File: src/rtl/img_pkg.sv
// Shared widths, scan states and record layouts for the raster pixel scanner.
package img_pkg;

  localparam int COORD_W = 10;
  localparam int ADDR_W  = 17;
  localparam int PIX_W   = 8;

  typedef enum logic [1:0] {
    IDLE,
    SCAN,
    DRAIN,
    DONE
  } scan_state_t;

  typedef struct packed {
    logic [COORD_W-1:0] x;
    logic [COORD_W-1:0] y;
    logic [ADDR_W-1:0]  addr;
  } pix_meta_t;

  typedef struct packed {
    logic [COORD_W-1:0] x;
    logic [COORD_W-1:0] y;
    logic [ADDR_W-1:0]  addr;
    logic [PIX_W-1:0]   pixel;
  } fifo_entry_t;

  localparam int ENTRY_W = $bits(fifo_entry_t);

endpackage

File: src/rtl/pixel_fifo.sv
// Show-ahead synchronous FIFO: dout presents the oldest entry whenever !empty.
module pixel_fifo #(
  parameter int WIDTH = 45,
  parameter int DEPTH = 4,
  localparam int PTR_W = (DEPTH > 1) ? $clog2(DEPTH) : 1,
  localparam int CNT_W = $clog2(DEPTH + 1)
) (
  input  logic             clk,
  input  logic             rst_n,
  input  logic             flush,
  input  logic             push,
  input  logic [WIDTH-1:0] din,
  input  logic             pop,
  output logic [WIDTH-1:0] dout,
  output logic             empty,
  output logic [CNT_W-1:0] count
);

  logic [WIDTH-1:0] mem [DEPTH];
  logic [PTR_W-1:0] wr_ptr;
  logic [PTR_W-1:0] rd_ptr;
  logic             do_push;
  logic             do_pop;

  assign empty   = (count == '0);
  assign do_push = push && (count != CNT_W'(DEPTH));
  assign do_pop  = pop && !empty;
  assign dout    = mem[rd_ptr];

  always_ff @(posedge clk) begin
    if (!rst_n || flush) begin
      wr_ptr <= '0;
      rd_ptr <= '0;
      count  <= '0;
    end else begin
      if (do_push) wr_ptr <= wr_ptr + 1'b1;
      if (do_pop)  rd_ptr <= rd_ptr + 1'b1;
      if (do_push && !do_pop)      count <= count + 1'b1;
      else if (do_pop && !do_push) count <= count - 1'b1;
    end
  end

  // Storage needs no reset: nothing is visible until count says so.
  always_ff @(posedge clk) begin
    if (do_push) mem[wr_ptr] <= din;
  end

endmodule

File: src/rtl/pixel_scan_ctrl.sv
// Raster scan sequencer: issues pixel-memory reads, tags returning data with
// (x, y, addr) and queues it for the downstream pipeline under credit control.
module pixel_scan_ctrl
  import img_pkg::*;
#(
  parameter int IMG_W      = 320,
  parameter int IMG_H      = 240,
  parameter int MEM_LAT    = 2,
  parameter int FIFO_DEPTH = 4
) (
  input  logic               clk,
  input  logic               rst_n,
  input  logic               start,
  input  logic               abort,
  output logic               busy,
  output logic               done,
  output logic               mem_rd,
  output logic [ADDR_W-1:0]  mem_addr,
  input  logic [PIX_W-1:0]   mem_data,
  output logic               out_valid,
  input  logic               out_ready,
  output logic [COORD_W-1:0] out_x,
  output logic [COORD_W-1:0] out_y,
  output logic [ADDR_W-1:0]  out_addr,
  output logic [PIX_W-1:0]   out_pixel
);

  localparam int CNT_W = $clog2(FIFO_DEPTH + 1);

  scan_state_t        state;
  logic [COORD_W-1:0] x_cnt, y_cnt;
  logic [ADDR_W-1:0]  addr_cnt;
  logic [COORD_W-1:0] rd_x, rd_y;
  logic [CNT_W-1:0]   outstanding;

  logic [COORD_W-1:0] cur_x, cur_y;
  logic [ADDR_W-1:0]  cur_addr;
  logic               last_col, last_pix;
  logic               issue, pop, room;

  logic [MEM_LAT-1:0] d_valid;
  pix_meta_t          d_meta [MEM_LAT];

  logic               fifo_empty;
  logic [CNT_W-1:0]   fifo_count;
  logic               unused_fifo_count;
  fifo_entry_t        head;
  fifo_entry_t        wr_entry;

  assign out_valid = !fifo_empty;
  assign pop       = out_valid && out_ready;
  // A pop in the same cycle frees a credit, which keeps the pipe full at 1 pixel/cycle.
  assign room      = (outstanding < CNT_W'(FIFO_DEPTH)) || pop;
  assign unused_fifo_count = ^fifo_count;

  always_comb begin
    cur_x    = x_cnt;
    cur_y    = y_cnt;
    cur_addr = addr_cnt;
    if (state == IDLE) begin
      cur_x    = '0;
      cur_y    = '0;
      cur_addr = '0;
    end
    last_col = (cur_x == COORD_W'(IMG_W - 1));
    last_pix = last_col && (cur_y == COORD_W'(IMG_H - 1));
    issue    = 1'b0;
    if (!abort) begin
      if (state == IDLE)      issue = start;
      else if (state == SCAN) issue = room;
    end
  end

  always_ff @(posedge clk) begin
    if (!rst_n || abort) begin
      state       <= IDLE;
      busy        <= 1'b0;
      done        <= 1'b0;
      mem_rd      <= 1'b0;
      mem_addr    <= '0;
      rd_x        <= '0;
      rd_y        <= '0;
      x_cnt       <= '0;
      y_cnt       <= '0;
      addr_cnt    <= '0;
      outstanding <= '0;
    end else begin
      mem_rd <= issue;
      done   <= 1'b0;
      if (issue) begin
        mem_addr <= cur_addr;
        rd_x     <= cur_x;
        rd_y     <= cur_y;
        x_cnt    <= last_col ? '0 : cur_x + 1'b1;
        y_cnt    <= last_col ? cur_y + 1'b1 : cur_y;
        addr_cnt <= cur_addr + 1'b1;
      end
      if (issue && !pop)      outstanding <= outstanding + 1'b1;
      else if (pop && !issue) outstanding <= outstanding - 1'b1;

      case (state)
        IDLE: begin
          if (issue) begin
            state <= last_pix ? DRAIN : SCAN;
            busy  <= 1'b1;
          end
        end
        SCAN: begin
          if (issue && last_pix) state <= DRAIN;
        end
        DRAIN: begin
          if (outstanding == '0) begin
            state <= DONE;
            busy  <= 1'b0;
            done  <= 1'b1;
          end
        end
        default: state <= IDLE;
      endcase
    end
  end

  // Tag pipeline matching the fixed memory read latency.
  always_ff @(posedge clk) begin
    if (!rst_n || abort) begin
      d_valid <= '0;
    end else begin
      d_valid[0] <= mem_rd;
      for (int i = 1; i < MEM_LAT; i++) d_valid[i] <= d_valid[i-1];
    end
  end

  always_ff @(posedge clk) begin
    d_meta[0] <= '{x: rd_x, y: rd_y, addr: mem_addr};
    for (int i = 1; i < MEM_LAT; i++) d_meta[i] <= d_meta[i-1];
  end

  assign wr_entry = '{x:     d_meta[MEM_LAT-1].x,
                      y:     d_meta[MEM_LAT-1].y,
                      addr:  d_meta[MEM_LAT-1].addr,
                      pixel: mem_data};

  pixel_fifo #(
    .WIDTH (ENTRY_W),
    .DEPTH (FIFO_DEPTH)
  ) u_fifo (
    .clk   (clk),
    .rst_n (rst_n),
    .flush (abort),
    .push  (d_valid[MEM_LAT-1]),
    .din   (wr_entry),
    .pop   (pop),
    .dout  (head),
    .empty (fifo_empty),
    .count (fifo_count)
  );

  assign out_x     = out_valid ? head.x     : '0;
  assign out_y     = out_valid ? head.y     : '0;
  assign out_addr  = out_valid ? head.addr  : '0;
  assign out_pixel = out_valid ? head.pixel : '0;

endmodule
File: config.mk
export PLATFORM = asap7
export DESIGN_NAME = pixel_scan_ctrl
export DESIGN_NICKNAME = d
export VERILOG_FILES = /design/src/rtl/img_pkg.sv /design/src/rtl/pixel_fifo.sv /design/src/rtl/pixel_scan_ctrl.sv
export SDC_FILE = /design/constraint.sdc
export NUM_CORES = 1
export LEC_CHECK = 0
export ABC_AREA = 1
export BUFFER_PORTS_ARGS = -buffer_cell BUFx2_ASAP7_75t_R
export CORE_ASPECT_RATIO = 0.75
export CORE_MARGIN = 3
export CORE_UTILIZATION = 30
export CORNER = TC
export CTS_BUF_LIST = BUFx8_ASAP7_75t_R
export CTS_CLUSTER_SIZE = 40
export DETAILED_ROUTE_END_ITERATION = 6
export GPL_ROUTABILITY_DRIVEN = 1
export PLACE_DENSITY = 0.44
export SYNTH_ARGS = -nofsm -noshare
export SYNTH_HDL_FRONTEND = slang
export SYNTH_SLANG_ARGS = --single-unit
File: constraint.sdc
# times in ps, capacitances in fF
create_clock -name clk -period 770 [get_ports clk]
set_input_delay 0 -clock clk [delete_from_list [all_inputs] [get_ports clk]]
set_output_delay 0 -clock clk [all_outputs]
set_load 2 [all_outputs]
# Word-level counts from Yosys, hierarchy flattened
# Memories as Yosys holds them, arrays and structs flattened. A register that Yosys moved wholly into a read port is not among the register bits.
# Cells that the tools add are included.
# classes
bitwise_logic	1
div	0
add_sub_neg	9
order_cmp	1
n_mux	29
n_eq_ne	8
n_reduce_logical	26
n_mul	0
n_shift	0
# op_table
cell	count
two-way mux 10 bit	6
two-way mux 17 bit	2
adder 10 x 1 -> 10 bit (second input constant)	2
adder 17 x 1 -> 17 bit (second input constant)	1
two-way mux 2 bit	6
two-way mux 3 bit	4
equality test 10 x 8 -> 1 bit (second input constant)	1
equality test 10 x 9 -> 1 bit (second input constant)	1
logical AND 1 bit	9
two-way mux 1 bit	8
two-way mux 8 bit	1
adder 3 x 1 -> 3 bit (second input constant)	2
logical NOT 1 bit	6
logical NOT 3 bit	2
one-hot mux 2 bit (3 select lines)	1
AND reduction 3 bit	2
nonzero test 2 bit	3
subtractor 3 x 1 -> 3 bit (second input constant)	2
adder 2 x 1 -> 2 bit (second input constant)	2
inequality test 2 bit (second input constant)	2
less-than comparator 3 bit (second input constant)	1
inequality test 3 bit (second input constant)	1
equality test 2 x 1 -> 1 bit (second input constant)	1
equality test 2 bit (second input constant)	1
6 further kinds	7
# word_totals
mem_bits_rw	254
latch_bits	0
rom_bits	0
memories	2
output_inout_bits	66
input_bits	13
elab_cells	91
regBits	91
# memory_table
name	words	word_bits	read_ports	rd_ports_with_merged_regs	write_ports	line_no	text
u_fifo.mem	4	45	1	1	1	pixel_fifo.sv:19	logic [WIDTH-1:0] mem [DEPTH];
d_meta	2	37	2	0	2	pixel_scan_ctrl.sv:42	pix_meta_t d_meta [MEM_LAT];

# Depth between registers and ports, before layout
# Gate-level depths: netlist of run 1.
# depth
depth_word	11
mapped_depth	11

# Modules after synthesis
# A second synthesis of run 1 with hierarchy kept.
# hier_totals
hier_cells	1645
area_unflattened_um2	220.858
# modules_own_cells
module	seq_area_each_um2	n_inst	area_each_um2	cells_per_inst
pixel_fifo	55.112	1	123.974	895
pixel_scan_ctrl	46.073	1	96.884	750

# Least setup slack after synthesis of run 1
# No wires, ideal clock.
# synth_path
path_kind	register to register
from	register state[0]
to	register outstanding[2]
period_less_slack_ps	324.3
setup_time_ps	20.9
path_stages_with_launch	11
setup_slack_ps	445.7
t_arrival_ps	303.4
cell_sequence	DFFHQNx1 INVx2 NAND2x1 AOI21x1 OAI21x1 BUFx6f NOR2x2 FAx1 NOR2x1 AO21x1 AOI21x1
# synth_via
elab_chain_cells	7
# synth_lines
element	line_no	text
start, declared	pixel_scan_ctrl.sv:30	scan_state_t state;
start signal, assigned	pixel_scan_ctrl.sv:104	state <= last_pix ? DRAIN : SCAN;
equality test 2 x 1 -> 1 bit	pixel_scan_ctrl.sv:70	else if (state == SCAN) issue = room;
two-way mux 1 bit	pixel_scan_ctrl.sv:70	
two-way mux 1 bit *	pixel_scan_ctrl.sv:69	if (state == IDLE) issue = start;
two-way mux 1 bit *	pixel_scan_ctrl.sv:68	if (!abort) begin
logical NOT 1 bit	pixel_scan_ctrl.sv:99	else if (pop && !issue) outstanding <= outstanding - 1'b1;
logical AND 1 bit	pixel_scan_ctrl.sv:99	
nonzero test 2 bit (no source line)	n/a	
end signal, assigned	pixel_scan_ctrl.sv:98	if (issue && !pop) outstanding <= outstanding + 1'b1;
end signal, assigned	pixel_scan_ctrl.sv:99	
end, declared	pixel_scan_ctrl.sv:34	logic [CNT_W-1:0] outstanding;
# Every way passes the cells marked *; elsewhere a longest branch is shown, timed or not.
# A chain may end at the register's enable or synchronous reset.

==> results.md, run 1 <==
- The run finished with clean final reports.
- The count of non-filler cells in the finished layout is 1885.
- STA classifies the critical path endpoint as a primary output.
- Dividing total power by cell area gives a power density of approximately 4800 nW/um^2.
- The global-route wire length before repair is roughly 6700 um.
- The total M4 wirelength after detailed routing is 275 um.
- Timing would allow up to 1.816 GHz.
- The warning count from the yosys run is 1.
- The later-pin clock latency in the skew report is roughly 86 ps.
- Including well taps, the total number of placed cells is roughly 1800.
- The synthesized net count is between 1500 and 2000.
- The largest family of logic cells by synthesized area is compound AO/OA/AOI/OAI gates.
- The maximum buffer depth of the clock tree is 3.
- The final wirelength is 4449 um.
- The M3 layer wire length in the routed design is 1847 um.
- The CTS tree is built.
- The finished cells cover 224.8 um^2.
- The uppermost layer routed is M5.
- At the pin with the least slew margin, the transition time is roughly 250 ps.
- The worst hold margin is 4.835 ps.
- Along the worst path, the maximum fanout reaches 48.
- For the final database, setup skew stands at 4.766 ps.
- In this run, the number of DRC markers left after iteration 0 of detailed routing was 299.
- The number of levels in the clock H-tree is 2.
- The total grt overflow is 0.
- Entering global routing, the biggest net connects between 90 and 100 pins.
- In the post-route analysis, the smallest setup slack over all paths is approximately 220 ps.
- The share of the clock period used by the worst path is 0.7151.
- The total negative setup slack is 0 ps.
- After synthesis the cells add up to 206.1 um^2.
- IR analysis of the VDD net gives a maximum drop of ~0.0013 V.
- The die is roughly 29 um tall.
- Headroom to the max-slew limit came out at 0.2120.
- The worst path needs roughly 550 ps of the cycle, external delays included.
- The minimum setup slack after placement is ~310 ps.
- Overall power consumption after layout is estimated at 1.071 mW.
- The growth of design area from synthesis to finish is 9.090%.
- The fraction of final layout cells sized beyond drive strength 1 is 0.1753.
- The number of clock buffers added by TritonCTS is 43.
- Setup violations remaining at the end of the flow were counted as 0.
- The tree is rooted in a BUFx8.
- The dominant register cell in the synthesized netlist is DFFHQNx1.
- After floorplanning, the core was divided into 83 placement rows.
- Of the total synthesized cell area, the portion taken by AND, OR, NAND and NOR gates is 0.1703.
- In this run the remaining antenna-violating nets after routing total 0.
- The via density per instance is roughly 6.8.
- The synthesized-area fraction occupied by ao, oa, aoi and oai cells is 0.2569.
- The mean routed wirelength per cell is 2.360 um.
- Setup repair after global routing left no endpoint under its margin.
- The worst path arrival time is 551 ps.
- The classification of the worst-slack hold path is in2reg.
- STA puts the critical path data required time at 770 ps.
- The parity-gate share of the synthesized area counting xor and xnor cells is 0.003113.
- The mean instance size in the synthesized netlist is 0.1317 um^2.
- For this design, the sink count on the clock tree is between 300 and 400.
- The clock-pin transition on the worst setup and hold timing paths is 15 ps.
- Input and output buffers added on the ports amount to a little under 80.
- In this run the horizontal extent of the chip is 36.27 um.
- The final core utilization is 0.3318.
- The quantity of hold-fixing buffers added after cts is 52.
- The number of iterations in the first detailed-routing pass is 4.
- The floorplan core area is about 680 um^2.
- Summed over all cells, the static leakage comes to 199.9 nW.
- Counting flops and latches in the post-synthesis netlist gives roughly 350.
- The sequential element share of the synthesized area is 0.4909.
- The number of max-cap violations is 0.
- The die covers 1041 um^2.
- The post-synthesis instance total is 1565.
- Leaving out fill and tap cells, the most frequent cell in the layout is AO21x1.
- The detailed router placed around 13000 vias in this run.
- The starting density of the core is 0.3041.
- The number of endpoints with negative hold slack in the final report was 0.
- Of the total synthesized cell area, the portion taken by full adders, half adders and majority gates is 0.0009904.
- Synthesis instantiated 33 different standard cells from the library.
- Routability-driven placement finished with a final weighted congestion of 0.5336.
- The kind of critical path is reg2out.
- The final routed DRC violation total is 0.
- STA classifies the critical path startpoint as a flip-flop.
- In the final routing, the length of wire on M2 measures 2180 um.
- The layout net count is roughly 1700.
- The max-slew violation count is 0.
- The post-placement cell area is 211.4 um^2.
- Counting flops with an async set or reset pin after synthesis yields a share of 0.
- The wire-length estimate of the detail-placed layout is ~2700 um.
- The top cell types in the final layout, fill and taps aside, are AO21x1 (404), DFFHQNx1 (346), NOR2x1 (234), INVx1 (193), BUFx2 (130).
- Across every metal layer, demand over resource in global routing totals 0.05038.
- 79 I/O pins were placed.
- The count of buffers added by post-CTS timing repair for setup is 0.
- The via count of the first global-routing pass came to 12030.
- Post-CTS repair changed the size of 0 cells.
- The number of antenna diodes in the final layout is 0.
state kept, by name, summed over array words and instances (netlist names), named ones only:
register	flops
addr_cnt	17
busy	1
d_meta	74
d_valid	2
done	1
mem_addr	17
mem_rd	1
outstanding	3
rd_x	10
rd_y	10
state	2
u_fifo.count	3
u_fifo.mem	180
u_fifo.rd_ptr	2
u_fifo.wr_ptr	2
x_cnt	10
y_cnt	10
synthesized netlist by cell type (2+ instances only):
master	instances	share of area
AND3x2	2	0.00099
NAND2x1	31	0.013
INVx2	4	0.0011
AO22x1	3	0.0019
NOR2x1	234	0.099
OA21x2	25	0.012
NAND3x1	14	0.011
INVx1	180	0.038
OR5x1	2	0.0011
XOR2x2	4	0.0031
NOR3x1	9	0.0070
AOI21x1	71	0.040
BUFx3	32	0.014
OR4x1	2	0.00099
AO21x1	404	0.17
NOR2x2	5	0.0035
OA211x2	32	0.018
AND4x1	3	0.0015
NAND2x2	3	0.0021
AND2x2	15	0.0064
DFFHQNx1	347	0.49
BUFx6f	2	0.0014
AND3x1	36	0.015
OR3x1	13	0.0055
OAI21x1	19	0.011
BUFx2	66	0.023
critical path: stages (launching register included):
cell      delay (ps)
DFFHQNx2         130
INVx2            110
BUFx3             84
AO21x1            41
AO21x1            24
AOI21x1           16
BUFx2             31
path summary, 6_finish.rpt:
check	to	slack, ps	cells past startpoint	from
worst max-delay path	out_addr[3]	219	6	flip-flop
worst min-delay path	u_fifo.rd_ptr[0]$_SDFFE_PP0P_	5	6	out_ready
worst max register to register	u_fifo.mem[1][7]$_DFFE_PP_	308	9	u_fifo.count[0]$_SDFFE_PP0P_
worst min register to register	d_meta[0][43]$_DFF_P_	38	1	d_meta[0][6]$_DFF_P_
power breakdown:
part           leakage (nW)  internal (mW)  switching (mW)  total, mW
registers              75.9          0.565          0.0117      0.577
clock network          12.6          0.224           0.187      0.411
logic                   111         0.0424          0.0410     0.0835
cells by family (layout without fill, tap and decap cells):
kind of cell	count (synthesis)	count (layout)
and+or+nand+nor	372	372
xor gates and xnor gates	4	4
AOI/OAI and AO/OA	557	557
buffers and inverters	284	396
DFF	347	347
adders and majority gates	1	1
layer usage:
| layer | up-vias | GRT usage |
|---|---|---|
| M1 | 5293 | - |
| M2 | 6995 | 0.1302 |
| M3 | 376 | 0.08861 |
| M4 | 125 | 0.01499 |
| M5 | 0 | 0.01287 |
| M6 | 0 | 0 |
| M7 | - | 0 |
layout make-up:
type	count	area, um^2
repair buffers	143	10.85
inverters	184	8.136
clock buffers	50	8.748
fillers	3189	452.8
multi-input cells	934	88.91
well taps	208	6.065
clock inverters	19	0.9331
flip-flops and latches	347	101.2
Note: power is estimated with default switching activity, not from simulation.
==> run 2: changes to the inputs <==
Settings changed: ABC_AREA 1 to 0.
Clock period 770 ps to 540 ps, I/O delays scaled along.
==> run 2 against run 1 <==
Compared with the run above:
- register-to-register slack got worse by 180 ps
- final area rose by 3.8%
- via count rose by 4.4%
- synthesized cell count rose by 1.9%
- wire length rose by 6.9%
- first-iteration DRC count fell by 13%
- die area rose by 2.8%
- clock skew rose by 0.23 ps
- worst hold slack improved by 4.0 ps
- total power rose by 47%
- clock-buffer cell count rose by 6
- critical path type is now reg2reg
- largest cell class unchanged
- largest power group unchanged
- highest routed layer unchanged
==> results.md, run 2 <==
- The instance count on the critical path is 5 (was 6).
- The capture instance of the worst register-to-register path is y_cnt[6]$_SDFFE_PP0P_ (was u_fifo.mem[1][7]$_DFFE_PP_).
- The count of cell types in the netlist is 35 (was 33).
- The pin slew with the least headroom to its limit was 210.8 ps (was 252.2 ps).
- The minimum setup slack among reg-to-reg paths is 130 ps (was 308 ps).
- The area share of the largest cell type after synthesis is 0.4745 (was 0.4909).
- The setup skew after layout is 4.994 ps (was 4.766 ps).
- The power density relative to cell area came to 6733 nW/um^2 (was 4765 nW/um^2).
- The floorplan core area came to 696.9 um^2 (was 677.7 um^2).
- The maximum fanout encountered on the critical timing path was 45 (was 48).
- The final weighted congestion in routability-driven placement is 0.5308 (was 0.5336).
- The count of vias placed by the detailed router came to 13350 (was 12790).
- Commonest cells after routing, fill and taps aside: DFFHQNx1 (346), INVx1 (219), NAND2x1 (183), OA21x2 (152), BUFx2 (131) (was AO21x1 (404), DFFHQNx1 (346), NOR2x1 (234), INVx1 (193), BUFx2 (130)).
- Top flop regs: u_fifo.mem (180), d_meta (74) (unchanged).
- The number of clock sinks seen by CTS is 347 (unchanged).
- The CTS tree is built (unchanged).
- Run status: completed (unchanged).
- The critical register-to-register path startpoint is state[1]$_SDFFE_PP0P_ (was u_fifo.count[0]$_SDFFE_PP0P_).
- The total global-route track usage is 0.05232 (was 0.05038).
- The number of iterations in the first detailed-routing pass is 4 (unchanged).
- The count of final setup violators came to 0 (unchanged).
- The maximum buffer depth of the clock tree is 3 (unchanged).
- The layout net count is 1692 (was 1667).
- The largest stage delay on the critical path is 105 ps (was 130 ps).
- The mean routed wirelength per cell is 2.477 um (was 2.360 um).
- The sequential element share of the synthesized area came to 0.4745 (was 0.4909).
- Crit path cell chain: INVx1 -> OR4x1 -> AO21x2 -> OR5x1 -> OAI21x1 (was INVx2 -> BUFx3 -> AO21x1 -> AO21x1 -> AOI21x1 -> BUFx2).
- The final wirelength came to 4754 um (was 4449 um).
- The number of core rows is 84 (was 83).
- The worst hold margin is 8.856 ps (was 4.835 ps).
- The nature of the critical path endpoint was a flip-flop (was primary output).
- The via count of the first global-routing pass was 12170 (was 12030).
- RSZ-0062 raised after global routing: false (unchanged).
- The number of buffers created by CTS is 43 (unchanged).
- The gate family responsible for the most delay along the worst path is simple AND/OR/NAND/NOR gates (was buffers and inverters).
- The maximum clock rate is 2.437 GHz.
- The largest net degree at the start of global routing is 83 (was 92).
- The die height came to 29.09 um (was 28.70 um).
- The synthesized net count is 1609 (was 1579).
- The buffer cell driving the clock tree root is BUFx8 (unchanged).
- The starting density of the core is 0.3060 (was 0.3041).
- The x dimension of the die came to 36.78 um (was 36.27 um).
- The number of levels in the clock H-tree came to 2 (unchanged).
- The total power is 1.572 mW (was 1.071 mW).
- The nature of the critical path startpoint is a flip-flop (unchanged).
- The start point of the critical path is state[1]$_SDFFE_PP0P_.
- The clock-pin transition on the worst setup and hold timing paths is 15 ps (about the same).
- The worst supply voltage drop on vdd is 0.001682 V (was 0.001327 V).
- The count of buffers added by post-CTS timing repair for setup was 0 (unchanged).
- Cell types with the highest counts after synthesis: DFFHQNx1 (347), INVx1 (209), NAND2x1 (183) (was AO21x1 (404), DFFHQNx1 (347), NOR2x1 (234)).
- The async set-or-reset flop fraction in the synthesized netlist was 0 (unchanged).
- The register name with the most flops is u_fifo.mem (unchanged).
- The growth of design area from synthesis to finish came to 9.498% (was 9.090%).
- The number of flip-flops under the largest register name is 180 (unchanged).
- The max-slew violation count is 0 (unchanged).
- The dominant register cell in the synthesized netlist is DFFHQNx1 (unchanged).
- The post-cts repair resize count came to 0 (unchanged).
- The total grt overflow is 0 (unchanged).
- The total negative setup slack is 0 ps (unchanged).
- The warning count from the yosys run is 1 (unchanged).
- The cell depth of the worst flop-to-flop path was 5 (was 9).
- The number of endpoints with negative hold slack in the final report is 0 (unchanged).
- The fraction of final layout cells sized beyond drive strength 1 was 0.3677 (was 0.1753).
- The worst max-slew margin expressed relative to the limit came to 0.3414 (was 0.2120).
- The leakage component of the power is 232.2 nW (was 199.9 nW).
- The half-perimeter wire length after detailed placement was 2996 um (was 2713 um).
- The die footprint was 1070 um^2 (was 1041 um^2).
- The later-pin clock latency in the skew report is 86 ps (about the same).
- The number of max-cap violations was 0 (unchanged).
- The most common cell after layout, fill and taps aside is DFFHQNx1 (was AO21x1).
- The classification of the worst-slack hold path is in2reg (unchanged).
- The cell count after placement is 1791 (was 1764).
- The number of port buffers is 78 (unchanged).
- The global-route wire length before repair is 7136 um (was 6737 um).
- The final critical delay including setup and external delays is roughly 410 ps.
- The number of nets with antenna violations after detailed routing came to 0 (unchanged).
- The count of non-filler cells in the finished layout is 1919 (was 1885).
- The count of state elements after synthesis is 347 (unchanged).
- The most instantiated library cell after synthesis is DFFHQNx1 (was AO21x1).
- Synth top area cells: DFFHQNx1 (47%), NAND2x1 (7.5%), OA21x2 (7.3%) (was DFFHQNx1 (49%), AO21x1 (17%), NOR2x1 (9.9%)).
- The mean instance size in the synthesized netlist is 0.1337 um^2 (was 0.1317 um^2).
- The destination of the critical timing path is y_cnt[6]$_SDFFE_PP0P_ (was out_addr[3]).
- The post-synthesis instance total is 1595 (was 1565).
- The sequential cell area is 101.2 um^2 (about the same).
- The via density per instance is 6.956 (was 6.785).
- The post-synthesis instance area is 213.2 um^2 (was 206.1 um^2).
- The final routed DRC violation total was 0 (unchanged).
- The I/O pin count is 79 (unchanged).
- The final core utilization is 0.3350 (was 0.3318).
- The leading area contributor after synthesis was DFFHQNx1 (unchanged).
- The count of buffering cells on the critical path with inverters included is 1 (was 3).
- The multi-input logic area was 94.58 um^2 (was 88.91 um^2).
- The antenna diode instance count is 0 (unchanged).
- The required time reported for the critical path endpoint came to 613 ps (was 770 ps).
- The worst path arrival time is 483 ps (was 551 ps).
- The count of routing violations after the opening detailed-route iteration is 260 (was 299).
- The layout filler cell count was 3313 (was 3189).
- In the finished design, the share of the clock period the worst path needs comes to 0.7598.
- The kind of critical path is reg2reg (was reg2out).
- The slowest stage cell on the critical path is DFFHQNx1 (was DFFHQNx2).
-- run 2: changes by cell type after synthesis, sizes merged, moves of 12 or more --
cell / previous run / this run
AND2: 16 / 112
AO21: 404 / 67
AOI21: 71 / 90
AOI211: 1 / 16
INV: 184 / 209
NAND2: 34 / 183
NAND3: 15 / 2
NOR2: 239 / 31
OA21: 25 / 152
OA211: 32 / 123
OR3: 13 / 30
OR4: 2 / 14
OR5: 2 / 14
-- run 2: cell type report --
cell class                 count  area share
sequential                   347      0.4335
multi-input combinational    928      0.4051
timing repair buffer         149     0.04964
clock buffer                  56     0.04196
inverter                     209     0.03922
tap                          211     0.02635
clock inverter                19    0.004246
-- run 2: cell families (layout without fill, tap and decap cells) --
| group | count (synthesis) | after routing | synth area share |
|---|---|---|---|
| AO/OA/AOI/OAI | 481 | 481 | 0.2511 |
| AND/OR/NAND/NOR | 437 | 437 | 0.1846 |
| flip-flops | 347 | 347 | 0.4745 |
| buffers and inverters | 320 | 433 | 0.08198 |
| XOR/XNOR | 9 | 9 | 0.006769 |
| adder cells (fa/ha/maj) | 1 | 1 | 0.0009573 |
-- run 2: tightest hold or removal path: cells and delay by family --
kind | cells | cell delay (ps)
AO/OA/AOI/OAI | 1 | 22
buffers and inverters | 5 | 87
-- run 2: worst min-delay path by stage --
stage / endpoint / start / cells past startpoint / slack, ps
5_1_grt: u_fifo.mem[0][6]$_DFFE_PP_ / mem_data[6] / 6 / 3
3_5_place_dp: u_fifo.mem[1][3]$_DFFE_PP_ / mem_data[3] / 2 / 31
2_1_floorplan: d_valid[0]$_SDFF_PP0_ / rst_n / 1 / 3
6_report: u_fifo.mem[1][5]$_DFFE_PP_ / mem_data[5] / 6 / 9
4_1_cts: u_fifo.mem[0][6]$_DFFE_PP_ / mem_data[6] / 6 / 0.7
3_3_place_gp: u_fifo.mem[0][6]$_DFFE_PP_ / mem_data[6] / 2 / 31
-- run 2: per-layer routing --
metal / share of wire / global-route usage / vias up / routed length [um]
M7: 0 / 0 / - / 0
M6: 0 / 0 / 0 / 0
M5: 0.033 / 0.01303 / 0 / 155
M4: 0.057 / 0.01391 / 126 / 273
M3: 0.43 / 0.09425 / 436 / 2054
M2: 0.48 / 0.1339 / 7340 / 2270
M1: - / - / 5447 / -
-- run 2: metrics by stage --
stage                     area (um^2)  setup slack, ps
after floorplan                 213.2            195.2
after global placement          218.8            135.6
after detailed placement        218.8            127.9
after CTS                       233.5            121.8
after global routing            233.5            110.7
final                           233.5            129.7
-- run 2: what timing repair did --
item,in CTS,in global routing
hold endpoints to repair,50,0
hold buffers,53,0
endpoints found under the setup margin,0,0
-- run 2: power by group --
part | switching (mW) | total [mW] | internal [mW] | leakage [nW]
combinational | 0.0452 | 0.104 | 0.0587 | 142
sequential | 0.0247 | 0.835 | 0.810 | 76.3
clock | 0.277 | 0.633 | 0.357 | 14.1
==> run 3: changes to the inputs <==
Clock period 540 ps to 380 ps, I/O delays scaled along.
==> run 3 against run 2 <==
Compared with the run above:
- register-to-register slack got worse by 110 ps
- wire length is 3.8% higher
- clock-buffer cell count fell by 7
- critical path type unchanged
- largest cell class unchanged
- largest power group unchanged
- highest routed layer unchanged
==> results.md, run 3 (same netlist as run 2, synthesis figures left out) <==
- Run status: completed (unchanged).
- The M2 routed wirelength after detailed routing is 2400 um (was 2270 um).
- The share of the clock period used by the worst path is 0.9480 (was 0.7598).
- The classification of the worst-slack hold path is in2reg (unchanged).
- The power density relative to cell area came to 9257 nW/um^2 (was 6733 nW/um^2).
- The sequential cell area is 101.2 um^2 (unchanged).
- The switching power share of the total is 0.2257 (was 0.2206).
- The number of clock sinks seen by CTS is 347 (unchanged).
- The number of iterations in the first detailed-routing pass is 5 (was 4).
- The later-pin clock latency in the skew report was 86 ps (about the same).
- The half-perimeter wire length after detailed placement is 3096 um (was 2996 um).
- The via density per instance is 7.065 (was 6.956).
- The number of levels in the clock H-tree was 2 (unchanged).
- The nature of the critical path endpoint is a flip-flop (unchanged).
- The multi-input logic area is 94.58 um^2 (unchanged).
- The starting density of the core was 0.3060 (unchanged).
- The final core utilization is 0.3368 (was 0.3350).
- The count of final setup violators was 0 (unchanged).
- The number of endpoints with negative hold slack in the final report came to 0 (unchanged).
- The kind of critical path is reg2reg (unchanged).
- The pin slew with the least headroom to its limit is 133.3 ps (was 210.8 ps).
- The number of max-cap violations came to 0 (unchanged).
- The die footprint is 1070 um^2 (unchanged).
- The required time reported for the critical path endpoint came to 455 ps (was 613 ps).
- The leakage component of the power came to 236.3 nW (was 232.2 nW).
- The total grt overflow is 0 (unchanged).
- The count of vias placed by the detailed router came to 13650 (was 13350).
- The global-route wire length before repair is 7347 um (was 7136 um).
- The total negative setup slack is 0 ps (unchanged).
- The via count of the first global-routing pass is 12360 (was 12170).
- The worst supply voltage drop on vdd is 0.002158 V (was 0.001682 V).
- The part of the total power dissipated in sequential elements is 0.546 (was 0.531).
- The x dimension of the die is 36.78 um (unchanged).
- The number of nets with antenna violations after detailed routing is 0 (unchanged).
- The fraction of final layout cells sized beyond drive strength 1 is 0.3701 (was 0.3677).
- The I/O pin count is 79 (unchanged).
- The count of routing violations after the opening detailed-route iteration is 288 (was 260).
- The minimum setup slack among reg-to-reg paths is 20 ps (was 130 ps).
- The number of flip-flops under the largest register name is 180 (unchanged).
- The total global-route track usage is 0.05411 (was 0.05232).
- The design internal power was 1.682 mW (was 1.225 mW).
- The number of port buffers was 78 (unchanged).
- The clock-pin transition on the worst setup and hold timing paths is 14 ps (was 15 ps).
- The growth of design area from synthesis to finish is 10.07% (was 9.498%).
- The final weighted congestion in routability-driven placement is 0.5475 (was 0.5308).
- The worst max-slew margin expressed relative to the limit is 0.5835 (was 0.3414).
- Top flop regs: u_fifo.mem (180), d_meta (74) (unchanged).
- RSZ-0062 raised after global routing: false (unchanged).
- The final critical delay including setup and external delays is 360.2 ps (was 410.3 ps).
- The floorplan core area is 696.9 um^2 (unchanged).
- The total M4 wirelength after detailed routing is 291 um (was 273 um).
- The layout net count is 1710 (was 1692).
- The most common cell after layout, fill and taps aside is DFFHQNx1 (unchanged).
- The number of buffers created by CTS was 43 (unchanged).
- The uppermost layer routed is M5 (unchanged).
- The nature of the critical path startpoint is a flip-flop (unchanged).
- Commonest cells after routing, fill and taps aside: DFFHQNx1 (346), INVx1 (223), NAND2x1 (183), OA21x2 (152), BUFx2 (131) (was DFFHQNx1 (346), INVx1 (219), NAND2x1 (183), OA21x2 (152), BUFx2 (131)).
- The antenna diode instance count is 0 (unchanged).
- The max-slew violation count was 0 (unchanged).
- The M3 layer wire length in the routed design was 2080 um (was 2054 um).
- The number of core rows was 84 (unchanged).
- The combinational cell fraction of total power is 0.070 (was 0.066).
- The layout filler cell count is 3286 (was 3313).
- The maximum fanout encountered on the critical timing path is 13 (was 45).
- The net switching power figure came to 0.4903 mW (was 0.3467 mW).
- The setup skew after layout is 5.145 ps (was 4.994 ps).
- The maximum clock rate came to 2.776 GHz (was 2.437 GHz).
- The portion of total power attributed to the clock network is 0.384 (was 0.403).
- The buffer cell driving the clock tree root is BUFx8 (unchanged).
- The register name with the most flops is u_fifo.mem (unchanged).
- The die height came to 29.09 um (unchanged).
- The mean routed wirelength per cell is 2.555 um (was 2.477 um).
- The worst path arrival time was 435 ps (was 483 ps).
- The final wirelength is 4936 um (was 4754 um).
- The largest net degree at the start of global routing is 92 (was 83).
- The CTS tree is built (unchanged).
- The maximum buffer depth of the clock tree came to 3 (unchanged).
- The final routed DRC violation total was 0 (unchanged).
==> run 3: cell count changes in the layout (fill, tap and decap cells not counted) <==
cell	delta
BUFx3	+15
BUFx8	-7
INVx1	+4
BUFx24	+2
INVx2	-2
BUFx10	-1
BUFx12f	+1
BUFx6f	+1
INVx3	+1
INVx4	-1
==> run 3: repair_timing <==
item	in CTS	in global routing
setup buffers	0	2
setup endpoints to repair	0	19
endpoints found under the hold margin	80	0
hold buffers	53	0
resized for setup	0	1
==> run 3: path summary, 6_finish.rpt <==
check | cells past startpoint | from | end
min | 6 | mem_data[6] | u_fifo.mem[1][6]$_DFFE_PP_
max | 10 | state[0]$_SDFFE_PP0P_ | outstanding[2]$_SDFFE_PP0P_
max reg2reg | 10 | state[0]$_SDFFE_PP0P_ | outstanding[2]$_SDFFE_PP0P_
min reg2reg | 1 | d_meta[0][4]$_DFF_P_ | d_meta[0][41]$_DFF_P_
==> run 3: cell type report <==
cell class                      instances  area share
Sequential cell                       347      0.4313
Inverter                              209     0.03901
Clock inverter                         21    0.004411
Multi-Input combinational cell        928      0.4030
Clock buffer                           49     0.03653
Tap cell                              211     0.02622
Timing Repair Buffer                  167     0.05958
==> run 3: critical path, stage by stage (launching register included) <==
cell and delay, ps:
DFFHQNx1 97, INVx1 41, AO31x2 25, AND3x1 27, FAx1 34, INVx1 15, OR4x1 41, BUFx2 23
NAND2x1 9, AO21x1 18, BUFx2 17
==> run 3: power by group through the flow <==
stage               combinational [mW]  clock (mW)  sequential [mW]
floorplan                        0.122           0             1.22
global placement                 0.142           0             1.22
detailed placement               0.143           0             1.22
CTS                              0.152       0.853             1.19
global route                     0.160       0.892             1.19
finish                           0.151       0.835             1.19
==> run 3: per-stage QoR <==
step | total power, mW | cell area [um^2] | std cells | hold slack, ps | worst slack [ps]
floorplan | 1.338 | 213.2 | 1595 | 3.291 | 35.20
global route | 2.240 | 234.7 | 1932 | 2.011 | 10.45
global placement | 1.363 | 220.9 | 1807 | 30.45 | 38.31
CTS | 2.193 | 234.4 | 1930 | 1.217 | 5.189
detailed placement | 1.363 | 220.9 | 1807 | 30.46 | 29.39
finish | 2.173 | 234.7 | 1932 | 8.728 | 19.76
==> run 3: metal layers <==
layer | vias to the layer above | track usage
M7 | - | 0
M6 | 0 | 0
M5 | 0 | 0.01365
M4 | 134 | 0.01388
M1 | 5478 | -
M3 | 462 | 0.09447
M2 | 7575 | 0.1423
